### src/rtl/conv_pkg.sv
// Shared types and sizing for the 3x3 convolution window scheduler.
package conv_pkg;

    localparam int unsigned DEFAULT_PIX_W = 8;
    localparam int unsigned KSIZE         = 3;
    localparam int unsigned WIN_W         = KSIZE * KSIZE * DEFAULT_PIX_W;

    typedef enum logic [1:0] {
        IDLE  = 2'd0,
        RUN   = 2'd1,
        FLUSH = 2'd2
    } convState_t;

    // Row-major 3x3 array to flat vector, element [0][0] in the MSBs.
    function automatic logic [WIN_W-1:0] packWindow(
        input logic [DEFAULT_PIX_W-1:0] win [KSIZE][KSIZE]
    );
        logic [WIN_W-1:0] v;
        v = '0;
        for (int r = 0; r < KSIZE; r++) begin
            for (int c = 0; c < KSIZE; c++) begin
                v[(KSIZE*KSIZE-1-(r*KSIZE+c))*DEFAULT_PIX_W +: DEFAULT_PIX_W] = win[r][c];
            end
        end
        return v;
    endfunction

endpackage

### src/rtl/conv_line_buffer.sv
// Two chained IMG_W-deep pixel delay lines; taps give rows r-1 and r-2 at the current column.
module conv_line_buffer #(
    parameter int unsigned DEPTH = 8,
    parameter int unsigned PIX_W = 8
) (
    input  logic             clk,
    input  logic             shiftEn,
    input  logic [PIX_W-1:0] pixel,
    output logic [PIX_W-1:0] tap1,
    output logic [PIX_W-1:0] tap2
);

    logic [PIX_W-1:0] row1 [DEPTH];
    logic [PIX_W-1:0] row2 [DEPTH];

    // Contents are don't-care after reset; the window gating never exposes stale rows.
    always_ff @(posedge clk) begin
        if (shiftEn) begin
            row1[0] <= pixel;
            row2[0] <= row1[DEPTH-1];
            for (int i = 1; i < DEPTH; i++) begin
                row1[i] <= row1[i-1];
                row2[i] <= row2[i-1];
            end
        end
    end

    assign tap1 = row1[DEPTH-1];
    assign tap2 = row2[DEPTH-1];

endmodule

### src/rtl/conv_window_scheduler.sv
// Builds 3x3 windows from a raster pixel stream and presents window/filter pairs
// to the convolution datapath with ready/valid on both sides.
module conv_window_scheduler
    import conv_pkg::*;
#(
    parameter int unsigned IMG_W = 8,
    parameter int unsigned IMG_H = 8,
    parameter int unsigned PIX_W = DEFAULT_PIX_W
) (
    input  logic                         clk,
    input  logic                         rst,
    input  logic                         start,
    input  logic                         filter_load,
    input  logic [KSIZE*KSIZE*PIX_W-1:0] filter_i,
    input  logic                         in_valid,
    output logic                         in_ready,
    input  logic [PIX_W-1:0]             pixel_i,
    output logic                         out_valid,
    input  logic                         out_ready,
    output logic [KSIZE*KSIZE*PIX_W-1:0] window_o,
    output logic [KSIZE*KSIZE*PIX_W-1:0] filter_o,
    output logic                         busy,
    output logic                         frame_done
);

    localparam int unsigned COL_W = $clog2(IMG_W);
    localparam int unsigned ROW_W = $clog2(IMG_H);
    localparam int unsigned NTAP  = KSIZE * KSIZE;

    convState_t       state;
    logic [ROW_W-1:0] row;
    logic [COL_W-1:0] col;
    logic [PIX_W-1:0] tap1;
    logic [PIX_W-1:0] tap2;
    logic [PIX_W-1:0] win    [KSIZE][KSIZE-1];
    logic [PIX_W-1:0] newCol [KSIZE];
    logic [NTAP*PIX_W-1:0] nextWin;
    logic accept;
    logic lastCol;
    logic lastPix;
    logic winHit;

    assign in_ready = (state == RUN) && (!out_valid || out_ready);
    assign accept   = in_valid && in_ready;
    assign lastCol  = (col == COL_W'(IMG_W-1));
    assign lastPix  = lastCol && (row == ROW_W'(IMG_H-1));
    assign winHit   = (row >= ROW_W'(KSIZE-1)) && (col >= COL_W'(KSIZE-1));

    conv_line_buffer #(
        .DEPTH(IMG_W),
        .PIX_W(PIX_W)
    ) u_lineBuf (
        .clk    (clk),
        .shiftEn(accept),
        .pixel  (pixel_i),
        .tap1   (tap1),
        .tap2   (tap2)
    );

    // Newest column: oldest row on top, incoming pixel at the bottom.
    always_comb begin
        newCol[0] = tap2;
        newCol[1] = tap1;
        newCol[2] = pixel_i;
        nextWin   = '0;
        for (int r = 0; r < KSIZE; r++) begin
            for (int c = 0; c < KSIZE-1; c++) begin
                nextWin[(NTAP-1-(r*KSIZE+c))*PIX_W +: PIX_W] = win[r][c];
            end
            nextWin[(NTAP-1-(r*KSIZE+KSIZE-1))*PIX_W +: PIX_W] = newCol[r];
        end
    end

    // Two older window columns; only advances on pixel acceptance.
    always_ff @(posedge clk) begin
        if (accept) begin
            for (int r = 0; r < KSIZE; r++) begin
                win[r][0] <= win[r][1];
                win[r][1] <= newCol[r];
            end
        end
    end

    always_ff @(posedge clk or posedge rst) begin
        if (rst) begin
            state      <= IDLE;
            row        <= '0;
            col        <= '0;
            out_valid  <= 1'b0;
            window_o   <= '0;
            filter_o   <= '0;
            busy       <= 1'b0;
            frame_done <= 1'b0;
        end else begin
            frame_done <= 1'b0;

            // A new window may replace one being handshaken in the same cycle.
            if (accept && winHit) begin
                window_o  <= nextWin;
                out_valid <= 1'b1;
            end else if (out_valid && out_ready) begin
                out_valid <= 1'b0;
            end

            if (accept) begin
                if (lastPix) begin
                    row <= '0;
                    col <= '0;
                end else if (lastCol) begin
                    row <= row + 1'b1;
                    col <= '0;
                end else begin
                    col <= col + 1'b1;
                end
            end

            case (state)
                IDLE: begin
                    if (filter_load) begin
                        filter_o <= filter_i;
                    end
                    if (start) begin
                        state <= RUN;
                        busy  <= 1'b1;
                        row   <= '0;
                        col   <= '0;
                    end
                end
                RUN: begin
                    if (accept && lastPix) begin
                        state <= FLUSH;
                    end
                end
                FLUSH: begin
                    if (out_valid && out_ready) begin
                        state      <= IDLE;
                        busy       <= 1'b0;
                        frame_done <= 1'b1;
                    end
                end
                default: begin
                    state <= IDLE;
                    busy  <= 1'b0;
                end
            endcase
        end
    end

endmodule

### config.mk
export PLATFORM = asap7
export DESIGN_NAME = conv_window_scheduler
export DESIGN_NICKNAME = d
export VERILOG_FILES = /design/src/rtl/conv_pkg.sv /design/src/rtl/conv_line_buffer.sv /design/src/rtl/conv_window_scheduler.sv
export SDC_FILE = /design/constraint.sdc
export NUM_CORES = 1
export LEC_CHECK = 0
export BUFFER_PORTS_ARGS = -buffer_cell BUFx2_ASAP7_75t_R
export CAP_MARGIN = 20
export CORE_UTILIZATION = 61
export CORNER = WC
export DETAILED_ROUTE_END_ITERATION = 8
export PLACE_DENSITY = 0.87
export RECOVER_POWER = 100
export SLEW_MARGIN = 20
export SYNTH_ARGS = -nofsm -noshare
export SYNTH_HDL_FRONTEND = slang
export SYNTH_SLANG_ARGS = --single-unit
### constraint.sdc
# times in ps, capacitances in fF
create_clock -name clk -period 1900 [get_ports clk]
set_input_delay 0 -clock clk [delete_from_list [all_inputs] [get_ports clk]]
set_output_delay 0 -clock clk [all_outputs]
set_load 0.5 [all_outputs]
==> metrics.md, run 1 <==
| Metric | Value |
|---|---|
| Status | `complete, but fails checks` |
| Failing checks | `max-slew violations` |
| R2R Path Start | `state[1]` |
| Proportion of layout cells with a drive suffix above 1 | `0.515` |
| Grt ovf | `0` |
| Depth of the worst hold-timing path | `6` |
| Max VDD drop | `1.33 mV` |
| Gate Count Post-Synth | `1139` |
| Max_slew headroom | `-1.01` |
| Post-DR vias/cell | `7.19` |
| Synth unique cells | `31` |
| Vias in the first global route | `between 10000 and 15000` |
| TritonCTS clock tree | `done` |
| Ys async rst share | `0.518` |
| PortBufs | `233` |
| First-pass GRT wire length | `7040 um` |
| Worst Skew | `between 10 and 15 ps` |
| Critical Path Source Type | `flip-flop` |
| Sequential power share | `0.469` |
| GR Util All Layers | `0.154` |
| Post-route ant nets | `0` |
| Final-report setup violation count | `0` |
| Switching Share | `0.320` |
| Tcrit/Tclk final | `0.575` |
| Depth of the CTS H-tree | `2` |
| Slew @ Worst Pin | `approximately 640 ps` |
| Leak pwr | `2510 nW` |
| Maximum root-to-sink buffer count | `3` |
| Register-to-Register Setup Slack | `808 ps` |
| Flops & latches, synth | `299` |
| Die Area | `357 um^2` |
| Routed wire length | `5470 um` |
| Clk slew on worst S/H paths | `~25 ps` |
| Fmax | `915 MHz` |
| Ports | `234` |
| Cell mode on critical path | `BUFx2` |
| Critical path's largest stage delay | `240 ps` |
| Row count | `62` |
| CTS root buffer | `BUFx4` |
| Pin count of the biggest net entering global routing | `138` |
| Most frequent cells in the layout | `BUFx2 (621), INVx1 (157), OA21x2 (156), DFFASRHQNx1 (155), TIEHIx1 (155)` |
| CP Class | `reg -> reg` |
| Via Count | `around 15000` |
| Most common cell after layout, fill and taps aside | `BUFx2` |
| Core Area | `282 um^2` |
| Final min period | `approximately 1100 ps` |
| Setup crit end kind | `flip-flop` |
| R2R depth | `7` |
| Die height | `18.9 um` |
| Worst EP arrival | `1208 ps` |
| First DRT Iteration DRCs | `461` |
| Clock share of power | `0.200` |
| Power Total | `0.000585 W` |
| Unrepaired setup endpoints after global routing | `false` |
| N_diodes | `0` |
| Top-area cell type share of the netlist area | `0.337` |
| Largest area contributor in the netlist | `DFFASRHQNx1` |
| Reg-to-Reg End | `u_lineBuf.row1[1][21]` |
| Max cap viols | `0` |
| DRC viols | `0` |
| Max-slew violations | `374` |
| Fillers | `844` |
| CTS buffer count | `36` |
| Gpl congestion | `a little under 0.6` |
| Syn avg cell area | `0.153 um^2` |
| Psw | `~0.00019 W` |
| First-pass DRT Iterations | `4` |
| Sequential area share after synthesis | `0.578` |
| Hold_sp | `pixel_i[0]` |
| Internal power | `about 0.00040 W` |
| WP data required | `2016 ps` |
| Hold Fails Final Rpt | `0` |
| Combinational share of power | `0.331` |
| Worst-Skew Late Latency | `between 100 and 150 ps` |
| Starting Density | `0.618` |
| Setup bufs post-CTS | `0` |
| Area Growth Syn to Fin | `32.8%` |
| CTS Sinks | `299` |
| Final setup TNS | `0 ps` |
| Dpl hpwl | `2160 um` |
| Synth warn | `1` |
| Primary FF master, synth | `DFFASRHQNx1` |
| Wire per inst | `2.71 um` |
| Critical-path cell list | `INVx1 -> OR4x1 -> BUFx2 -> BUFx2 -> BUFx2 -> BUFx2 -> AOI21x1` |
| Crit-path slowest cell | `BUFx2` |
| Area contributors post-synth | `DFFASRHQNx1 (34%), DFFHQNx1 (24%), AOI21x1 (9.2%)` |
| Max Fanout on Critical Path | `69` |
| Worst Hold Path EP | `window_o[0]` |
| Synth Cell Area | `174 um^2` |
| Nets | `1956` |
| Die Wd | `18.9 um` |
| PD cells | `~2500 nW/um^2` |
| Hold/Removal Path Class | `in -> reg` |
sequential cells by signal, indices dropped and copies added (netlist names):
register	flops
busy	1
col	3
filter_o	72
frame_done	1
out_valid	1
row	3
state	2
u_lineBuf.row1	64
u_lineBuf.row2	49
win	31
window_o	72
cells in the mapped netlist, types with 2 or more instances:
master,n
DFFASRHQNx1,155
OA21x2,156
OR2x2,11
BUFx2,28
AND2x2,139
BUFx3,29
OR3x1,3
NOR2x1,3
NAND2x1,147
INVx1,154
AND5x1,3
DFFHQNx1,144
OR4x1,2
BUFx6f,6
AND3x1,3
AO21x1,2
OR5x1,2
OAI21x1,2
INVx2,2
AOI21x1,137
final cells by class:
type	count	area (um^2)	share of cell area
Sequential cell	299	101	0.435
Multi-Input combinational cell	618	60.9	0.263
Timing Repair Buffer	604	44.0	0.190
Clock buffer	63	8.54	0.0369
Inverter	156	6.82	0.0295
Tie cell	155	6.78	0.0293
Tap cell	124	3.62	0.0156
Clock inverter	1	0.0437	0.000189
through the flow:
stage	setup slack (ps)	instances	area, um^2	util	hold WS [ps]
floorplan	1158	1293	181	-	1.69
global placement	1342	1593	197	0.698	35.8
detailed placement	1331	1593	197	0.698	36.8
CTS	1296	1989	230	0.815	-21.9
global route	800	2020	231	0.821	0.213
finish	808	2020	231	0.821	4.44
critical path, delay by kind of cell (launching register included):
| kind | cells | cell delay [ps] |
|---|---|---|
| buf+inv | 5 | 811 |
| compound gates | 1 | 45 |
| flops | 1 | 132 |
| simple gates | 1 | 38 |
cell families (layout without fill, tap and decap cells):
kind of cell | Yosys count | count (layout) | share of synthesized area
AND/OR/NAND/NOR | 315 | 315 | 0.159
AO/OA/AOI/OAI | 302 | 302 | 0.189
flip-flops | 299 | 299 | 0.578
buffers and inverters | 221 | 824 | 0.0728
other | 1 | 155 | 0.000251
XOR/XNOR | 1 | 1 | 0.000920
worst max path at each step:
| stage | from | end | slack (ps) | cells past startpoint |
|---|---|---|---|---|
| 4_1_cts | state[0] | filter_o[50] | 1296 | 6 |
| 3_3_place_gp | state[0] | filter_o[52] | 1342 | 5 |
| 5_1_grt | state[1] | u_lineBuf.row2[0][27] | 800 | 7 |
| 2_1_floorplan | rst | busy | 1158 | 1 |
| 3_5_place_dp | state[0] | filter_o[50] | 1331 | 5 |
| 6_report | state[1] | u_lineBuf.row1[1][21] | 808 | 7 |
power by group through the flow:
stage          clock network (W)  logic (W)  registers, W
6_report                0.000117   0.000193      0.000275
5_1_grt                 0.000120   0.000199      0.000276
4_1_cts                 0.000112   0.000178      0.000270
3_5_place_dp                   0   0.000161      0.000274
3_3_place_gp                   0   0.000159      0.000273
2_1_floorplan                  0   0.000130      0.000269
what timing repair did:
item / 4_1_cts / 5_1_grt
endpoints found under the setup margin: 0 / 0
hold buffers: 332 / 25
endpoints found under the hold margin: 166 / 26
layer usage:
metal  GRT usage  routed length, um  up-vias
M7       0.00298                  8        -
M3         0.336               2830     1856
M2         0.313               1400     7413
M4        0.0384                798      379
M1             -                  -     4863
M5        0.0656                433        6
M6      0.000698                  3        4
(Power assumes the default switching activity.)
==> run 2: changes to the inputs <==
--- a/config.mk
+++ b/config.mk
@@ -7,10 +7,10 @@
 export LEC_CHECK = 0
 export BUFFER_PORTS_ARGS = -buffer_cell BUFx2_ASAP7_75t_R
 export CAP_MARGIN = 20
-export CORE_UTILIZATION = 61
+export CORE_UTILIZATION = 57
 export CORNER = WC
 export DETAILED_ROUTE_END_ITERATION = 8
-export PLACE_DENSITY = 0.87
+export PLACE_DENSITY = 0.82
 export RECOVER_POWER = 100
 export SLEW_MARGIN = 20
 export SYNTH_ARGS = -nofsm -noshare
==> constraint.sdc (replaced) <==
# times in ps, capacitances in fF
create_clock -name clk -period 1040 [get_ports clk]
set_input_delay 0 -clock clk [delete_from_list [all_inputs] [get_ports clk]]
set_output_delay 0 -clock clk [all_outputs]
set_load 0.5 [all_outputs]
==> metrics.md, run 2 (synthesis results as in run 1) <==
| Metric | Value |
|---|---|
| Status | `complete, but fails checks (unchanged)` |
| Failing checks | `max-slew violations (unchanged)` |
| Final-report setup violation count | `0 (unchanged)` |
| Via Count | `13800 (was 14500)` |
| Hold/Removal Path Class | `in -> reg (unchanged)` |
| TritonCTS clock tree | `done (unchanged)` |
| Gpl congestion | `0.561 (was 0.583)` |
| Critical-path cell list | `INVx1 -> OR4x1 -> BUFx2 -> BUFx2 -> AOI21x1 (was INVx1 -> OR4x1 -> BUFx2 -> BUFx2 -> BUFx2 -> BUFx2 -> AOI21x1)` |
| Register-to-Register Setup Slack | `229 ps (was 808 ps)` |
| Final min period | `811 ps (was 1092 ps)` |
| Top Registers | `filter_o: 72 flops, window_o: 72 flops, u_lineBuf.row1: 64 flops (unchanged)` |
| Clock share of power | `0.210 (was 0.200)` |
| Nets | `1985 (was 1956)` |
| Critical path's largest stage delay | `296 ps (was 240 ps)` |
| Die Area | `380 um^2 (was 357 um^2)` |
| Depth of the CTS H-tree | `2 (unchanged)` |
| Worst-Skew Late Latency | `138 ps (was 139 ps)` |
| Post-DP Area | `197 um^2 (about the same)` |
| Worst Skew | `10.6 ps (was 14.0 ps)` |
| # hold bufs at CTS | `333 (was 332)` |
| Max-slew violations | `286 (was 374)` |
| Critical path launch point | `state[1] (unchanged)` |
| R2R Path Start | `state[1] (unchanged)` |
| Cell family with most CP delay | `buffers and inverters (unchanged)` |
| Post-DR vias/cell | `6.73 (was 7.19)` |
| CP Class | `reg -> reg (unchanged)` |
| Pin count of the biggest net entering global routing | `125 (was 138)` |
| PD cells | `4520 nW/um^2 (was 2530 nW/um^2)` |
| Dpl hpwl | `2120 um (was 2160 um)` |
| Core Area | `301 um^2 (was 282 um^2)` |
| Psw | `0.000323 W (was 0.000187 W)` |
| Row count | `64 (was 62)` |
| Max_slew headroom | `-0.635 (was -1.01)` |
| First-pass DRT Iterations | `4 (unchanged)` |
| Post-route ant nets | `0 (unchanged)` |
| WP data required | `1156 ps (was 2016 ps)` |
| Most common cell after layout, fill and taps aside | `BUFx2 (unchanged)` |
| Vias in the first global route | `12300 (was 12700)` |
| Maximum root-to-sink buffer count | `3 (unchanged)` |
| Max Fanout on Critical Path | `66 (was 69)` |
| Routed wire length | `4780 um (was 5470 um)` |
| PortBufs | `233 (unchanged)` |
| First-pass GRT wire length | `6350 um (was 7040 um)` |
| Tcrit/Tclk final | `0.780 (was 0.575)` |
| Setup bufs post-CTS | `0 (unchanged)` |
| Fin Hold WS | `5.91 ps (was 4.44 ps)` |
| Ports | `234 (unchanged)` |
| Hold Fails Final Rpt | `0 (unchanged)` |
| DRC viols | `0 (unchanged)` |
| Area Growth Syn to Fin | `34.7% (was 32.8%)` |
| CTS root buffer | `BUFx4 (unchanged)` |
| Internal power | `0.000737 W (was 0.000395 W)` |
| GR Util All Layers | `0.128 (was 0.154)` |
| Power Total | `0.00106 W (was 0.000585 W)` |
| Most frequent cells in the layout | `BUFx2 (641), INVx1 (156), OA21x2 (156), DFFASRHQNx1 (155), TIEHIx1 (155) (was BUFx2 (621), INVx1 (157), OA21x2 (156), DFFASRHQNx1 (155), TIEHIx1 (155))` |
| CTS Sinks | `299 (unchanged)` |
| Final setup TNS | `0 ps (unchanged)` |
| Setup crit end kind | `flip-flop (unchanged)` |
| Max cap viols | `0 (unchanged)` |
| Leak pwr | `2570 nW (was 2510 nW)` |
| Critical Path Source Type | `flip-flop (unchanged)` |
| Slew @ Worst Pin | `523 ps (was 643 ps)` |
| Combinational share of power | `0.323 (was 0.331)` |
| Hold_sp | `filter_i[69] (was pixel_i[0])` |
| Cell mode on critical path | `BUFx2 (unchanged)` |
| N_diodes | `0 (unchanged)` |
| Die height | `19.5 um (was 18.9 um)` |
| Clk slew on worst S/H paths | `27 ps (was 25 ps)` |
| Fmax | `1230 MHz (was 915 MHz)` |
| CP bufs+invs | `3 (was 5)` |
| Starting Density | `0.578 (was 0.618)` |
| Wire per inst | `2.33 um (was 2.71 um)` |
| Grt ovf | `0 (unchanged)` |
| Post-route cell area | `235 um^2 (was 231 um^2)` |
| Sequential power share | `0.467 (was 0.469)` |
| Max VDD drop | `1.82 mV (was 1.33 mV)` |
| Proportion of layout cells with a drive suffix above 1 | `0.523 (was 0.515)` |
| First DRT Iteration DRCs | `414 (was 461)` |
| Die Wd | `19.5 um (was 18.9 um)` |
| Unrepaired setup endpoints after global routing | `false (unchanged)` |
| Switching Share | `0.304 (was 0.320)` |
| Crit-path slowest cell | `BUFx2 (unchanged)` |
| CTS buffer count | `36 (unchanged)` |
| Worst EP arrival | `927 ps (was 1208 ps)` |
## run 2: cell types whose count changed in the layout (fill, tap and decap cells not counted)
cell / change
BUFx10: +3
BUFx16f: +2
BUFx2: +20
BUFx24: +1
BUFx4: -1
BUFx4f: +2
BUFx5: +1
INVx1: -1
## run 2: final timing paths
kind | endpoint | depth (start not counted)
max in group asynchronous | window_o[6] | 10
setup reg to reg | win[1][7] | 5
setup / recovery | win[1][7] | 5
hold reg to reg | u_lineBuf.row2[1][12] | 1
hold / removal | filter_o[69] | 6
min in group asynchronous | filter_o[1] | 8
## run 2: stage by stage
stage,utilization,setup slack [ps],std cells
after detailed placement,0.654,446,1598
after CTS,0.766,439,1993
after global routing,0.779,206,2051
after global placement,0.654,451,1598
after floorplan,-,298,1293
final,0.779,229,2051
## run 2: power groups by stage
stage / clock network (W) / registers [W] / logic (W)
final: 0.000223 / 0.000496 / 0.000343
after global routing: 0.000233 / 0.000501 / 0.000357
after detailed placement: 0 / 0.000499 / 0.000295
after global placement: 0 / 0.000498 / 0.000291
after floorplan: 0 / 0.000492 / 0.000236
after CTS: 0.000220 / 0.000492 / 0.000325
## run 2: final cells by class
| class | instances | area (um^2) |
|---|---|---|
| flip-flops and latches | 299 | 101 |
| fillers | 1150 | 66.5 |
| multi-input cells | 618 | 60.9 |
| repair buffers | 633 | 46.7 |
| clock buffers | 62 | 9.29 |
| inverters | 156 | 6.82 |
| tie cells | 155 | 6.78 |
| well taps | 128 | 3.73 |
## run 2: metal layers
metal | GRT usage | up-vias | wire length, um | share of wire
M3 | 0.272 | 1420 | 2460 | 0.51
M1 | - | 4919 | - | -
M6 | 0 | 0 | 0 | 0
M4 | 0.0363 | 324 | 603 | 0.13
M5 | 0.0402 | 2 | 361 | 0.076
M7 | 0 | - | 0 | 0
M2 | 0.277 | 7133 | 1350 | 0.28
## run 2: worst min-delay path, delay by kind of cell
family	cells	cell delay, ps
buf+inv	5	133
compound gates	1	35
==> run 3: changes to the inputs <==
--- a/config.mk
+++ b/config.mk
@@ -7,10 +7,10 @@
 export LEC_CHECK = 0
 export BUFFER_PORTS_ARGS = -buffer_cell BUFx2_ASAP7_75t_R
 export CAP_MARGIN = 20
-export CORE_UTILIZATION = 57
+export CORE_UTILIZATION = 51
 export CORNER = WC
 export DETAILED_ROUTE_END_ITERATION = 8
-export PLACE_DENSITY = 0.82
+export PLACE_DENSITY = 0.78
 export RECOVER_POWER = 100
 export SLEW_MARGIN = 20
 export SYNTH_ARGS = -nofsm -noshare
==> constraint.sdc (replaced) <==
# times in ps, capacitances in fF
create_clock -name clk -period 670 [get_ports clk]
set_input_delay 0 -clock clk [delete_from_list [all_inputs] [get_ports clk]]
set_output_delay 0 -clock clk [all_outputs]
set_load 0.5 [all_outputs]
==> metrics.md, run 3 (synthesis results as in run 1) <==
| Metric | Value |
|---|---|
| Gpl congestion | `0.605 (was 0.561)` |
| CTS root buffer | `BUFx4 (unchanged)` |
| Fin Hold WS | `6.67 ps (was 5.91 ps)` |
| Pin count of the biggest net entering global routing | `86 (was 125)` |
| Clk slew on worst S/H paths | `24 ps (was 27 ps)` |
| Final setup TNS | `0 ps (unchanged)` |
| Final min period | `593 ps (was 811 ps)` |
| GR Util All Layers | `0.114 (was 0.128)` |
| Hold Fails Final Rpt | `0 (unchanged)` |
| Proportion of layout cells with a drive suffix above 1 | `0.525 (was 0.523)` |
| Leak pwr | `2570 nW (about the same)` |
| Worst-Skew Late Latency | `136 ps (was 138 ps)` |
| Psw | `0.000489 W (was 0.000323 W)` |
| Fillers | `1375 (was 1150)` |
| TritonCTS clock tree | `done (unchanged)` |
| PortBufs | `233 (unchanged)` |
| First-pass GRT wire length | `6180 um (was 6350 um)` |
| Worst EP arrival | `695 ps (was 927 ps)` |
| Unrepaired setup endpoints after global routing | `false (unchanged)` |
| Post-DP Area | `198 um^2 (was 197 um^2)` |
| Setup bufs post-CTS | `0 (unchanged)` |
| DRC viols | `0 (unchanged)` |
| Post-route ant nets | `0 (unchanged)` |
| Grt ovf | `0 (unchanged)` |
| CTS buffer count | `36 (unchanged)` |
| Combinational share of power | `0.325 (was 0.323)` |
| Area Growth Syn to Fin | `35.0% (was 34.7%)` |
| Wire per inst | `2.05 um (was 2.33 um)` |
| Failing checks | `max-slew violations (unchanged)` |
| Starting Density | `0.516 (was 0.578)` |
| Most common cell after layout, fill and taps aside | `BUFx2 (unchanged)` |
| Fmax | `1690 MHz (was 1230 MHz)` |
| First-pass DRT Iterations | `4 (unchanged)` |
| Dpl hpwl | `2260 um (was 2120 um)` |
| WP data required | `772 ps (was 1156 ps)` |
| Row count | `68 (was 64)` |
| Tcrit/Tclk final | `0.885 (was 0.780)` |
| Max-slew violations | `157 (was 286)` |
| Routed wire length | `4250 um (was 4780 um)` |
| Final-report setup violation count | `0 (unchanged)` |
| Max_slew headroom | `-0.855 (was -0.635)` |
| CP Class | `reg -> reg (unchanged)` |
| Final core occ | `0.696 (was 0.779)` |
| Vias in the first global route | `12100 (was 12300)` |
| Post-route cell area | `235 um^2 (about the same)` |
| N_diodes | `0 (unchanged)` |
| Ports | `234 (unchanged)` |
| Internal power | `0.00112 W (was 0.000737 W)` |
| CTS Sinks | `299 (unchanged)` |
| Core Area | `338 um^2 (was 301 um^2)` |
| Max cap viols | `0 (unchanged)` |
| Worst Skew | `10.2 ps (was 10.6 ps)` |
| Maximum root-to-sink buffer count | `3 (unchanged)` |
| Die Wd | `20.5 um (was 19.5 um)` |
| Top Registers | `filter_o: 72 flops, window_o: 72 flops, u_lineBuf.row1: 64 flops (unchanged)` |
| Post-DR vias/cell | `6.37 (was 6.73)` |
| Slew @ Worst Pin | `594 ps (was 523 ps)` |
| Depth of the CTS H-tree | `2 (unchanged)` |
| Status | `complete, but fails checks (unchanged)` |
| Setup crit end kind | `flip-flop (unchanged)` |
| Max VDD drop | `2.57 mV (was 1.82 mV)` |
| First DRT Iteration DRCs | `381 (was 414)` |
| Clock share of power | `0.200 (was 0.210)` |
| Die height | `20.5 um (was 19.5 um)` |
| Most frequent cells in the layout | `BUFx2 (641), INVx1 (156), OA21x2 (156), DFFASRHQNx1 (155), TIEHIx1 (155) (unchanged)` |
| Hold/Removal Path Class | `in -> reg (unchanged)` |
| Sequential power share | `0.475 (was 0.467)` |
| Die Area | `420 um^2 (was 380 um^2)` |
| PD cells | `6860 nW/um^2 (was 4520 nW/um^2)` |
| Max Fanout on Critical Path | `40 (was 66)` |
| Nets | `1993 (was 1985)` |
| Switching Share | `0.303 (was 0.304)` |
| Via Count | `13200 (was 13800)` |
| Critical Path Source Type | `flip-flop (unchanged)` |
[run 3: changes by cell type in the layout (fill, tap and decap cells not counted), sizes merged]
| cell | change |
|---|---|
| BUF | +7 |
| INV | +3 |
[run 3: per-stage QoR]
step | std cells | worst slack (ps) | total power [W]
floorplan | 1293 | 292 | 0.00113
global placement | 1612 | 166 | 0.00123
detailed placement | 1612 | 158 | 0.00124
CTS | 2012 | 122 | 0.00160
global route | 2069 | 67.7 | 0.00167
finish | 2069 | 77.0 | 0.00162
[run 3: layer usage]
metal | GRT usage | wire (um)
M4 | 0.0359 | 562
M2 | 0.254 | 1360
M6 | 0 | 0
M5 | 0.0306 | 180
M3 | 0.236 | 2150
M7 | 0 | 0
[run 3: timing repair]
action | in CTS | in global routing
endpoints found under the setup margin | 0 | 0
hold buffers | 336 | 53
endpoints found under the hold margin | 185 | 45
[run 3: cell type report]
cell class	instances	area (um^2)	share of cell area
Tie cell	155	6.78	0.0288
Sequential cell	299	101	0.428
Timing Repair Buffer	641	47.6	0.202
Multi-Input combinational cell	618	60.9	0.259
Clock buffer	61	8.47	0.0360
Inverter	156	6.82	0.0290
Clock inverter	3	0.219	0.000929
Tap cell	136	3.97	0.0168
[run 3: critical path, stage by stage (launching register included)]
cell	delay, ps
DFFASRHQNx1	121
INVx1	57
OR3x1	70
BUFx2	54
BUFx2	57
BUFx5	75
NAND2x1	42
OA21x2	39
BUFx2	28
[run 3: path summary, 6_finish.rpt]
kind | from | to | slack (ps) | cells after the start
worst max-delay path | state[0] | filter_o[51] | 77 | 8
worst min-delay path | filter_i[43] | filter_o[43] | 7 | 6
worst max register to register | state[0] | filter_o[51] | 77 | 8
worst min register to register | u_lineBuf.row2[1][3] | u_lineBuf.row2[1][3] | 76 | 1
max in group asynchronous | rst | window_o[44] | 355 | 7
min in group asynchronous | rst | window_o[39] | 147 | 7
[run 3: power by group through the flow]
stage,sequential (W),combinational (W),clock (W)
after floorplan,0.000761,0.000366,0
after global placement,0.000774,0.000453,0
after detailed placement,0.000776,0.000460,0
after CTS,0.000764,0.000508,0.000324
after global routing,0.000776,0.000553,0.000340
final,0.000768,0.000525,0.000324
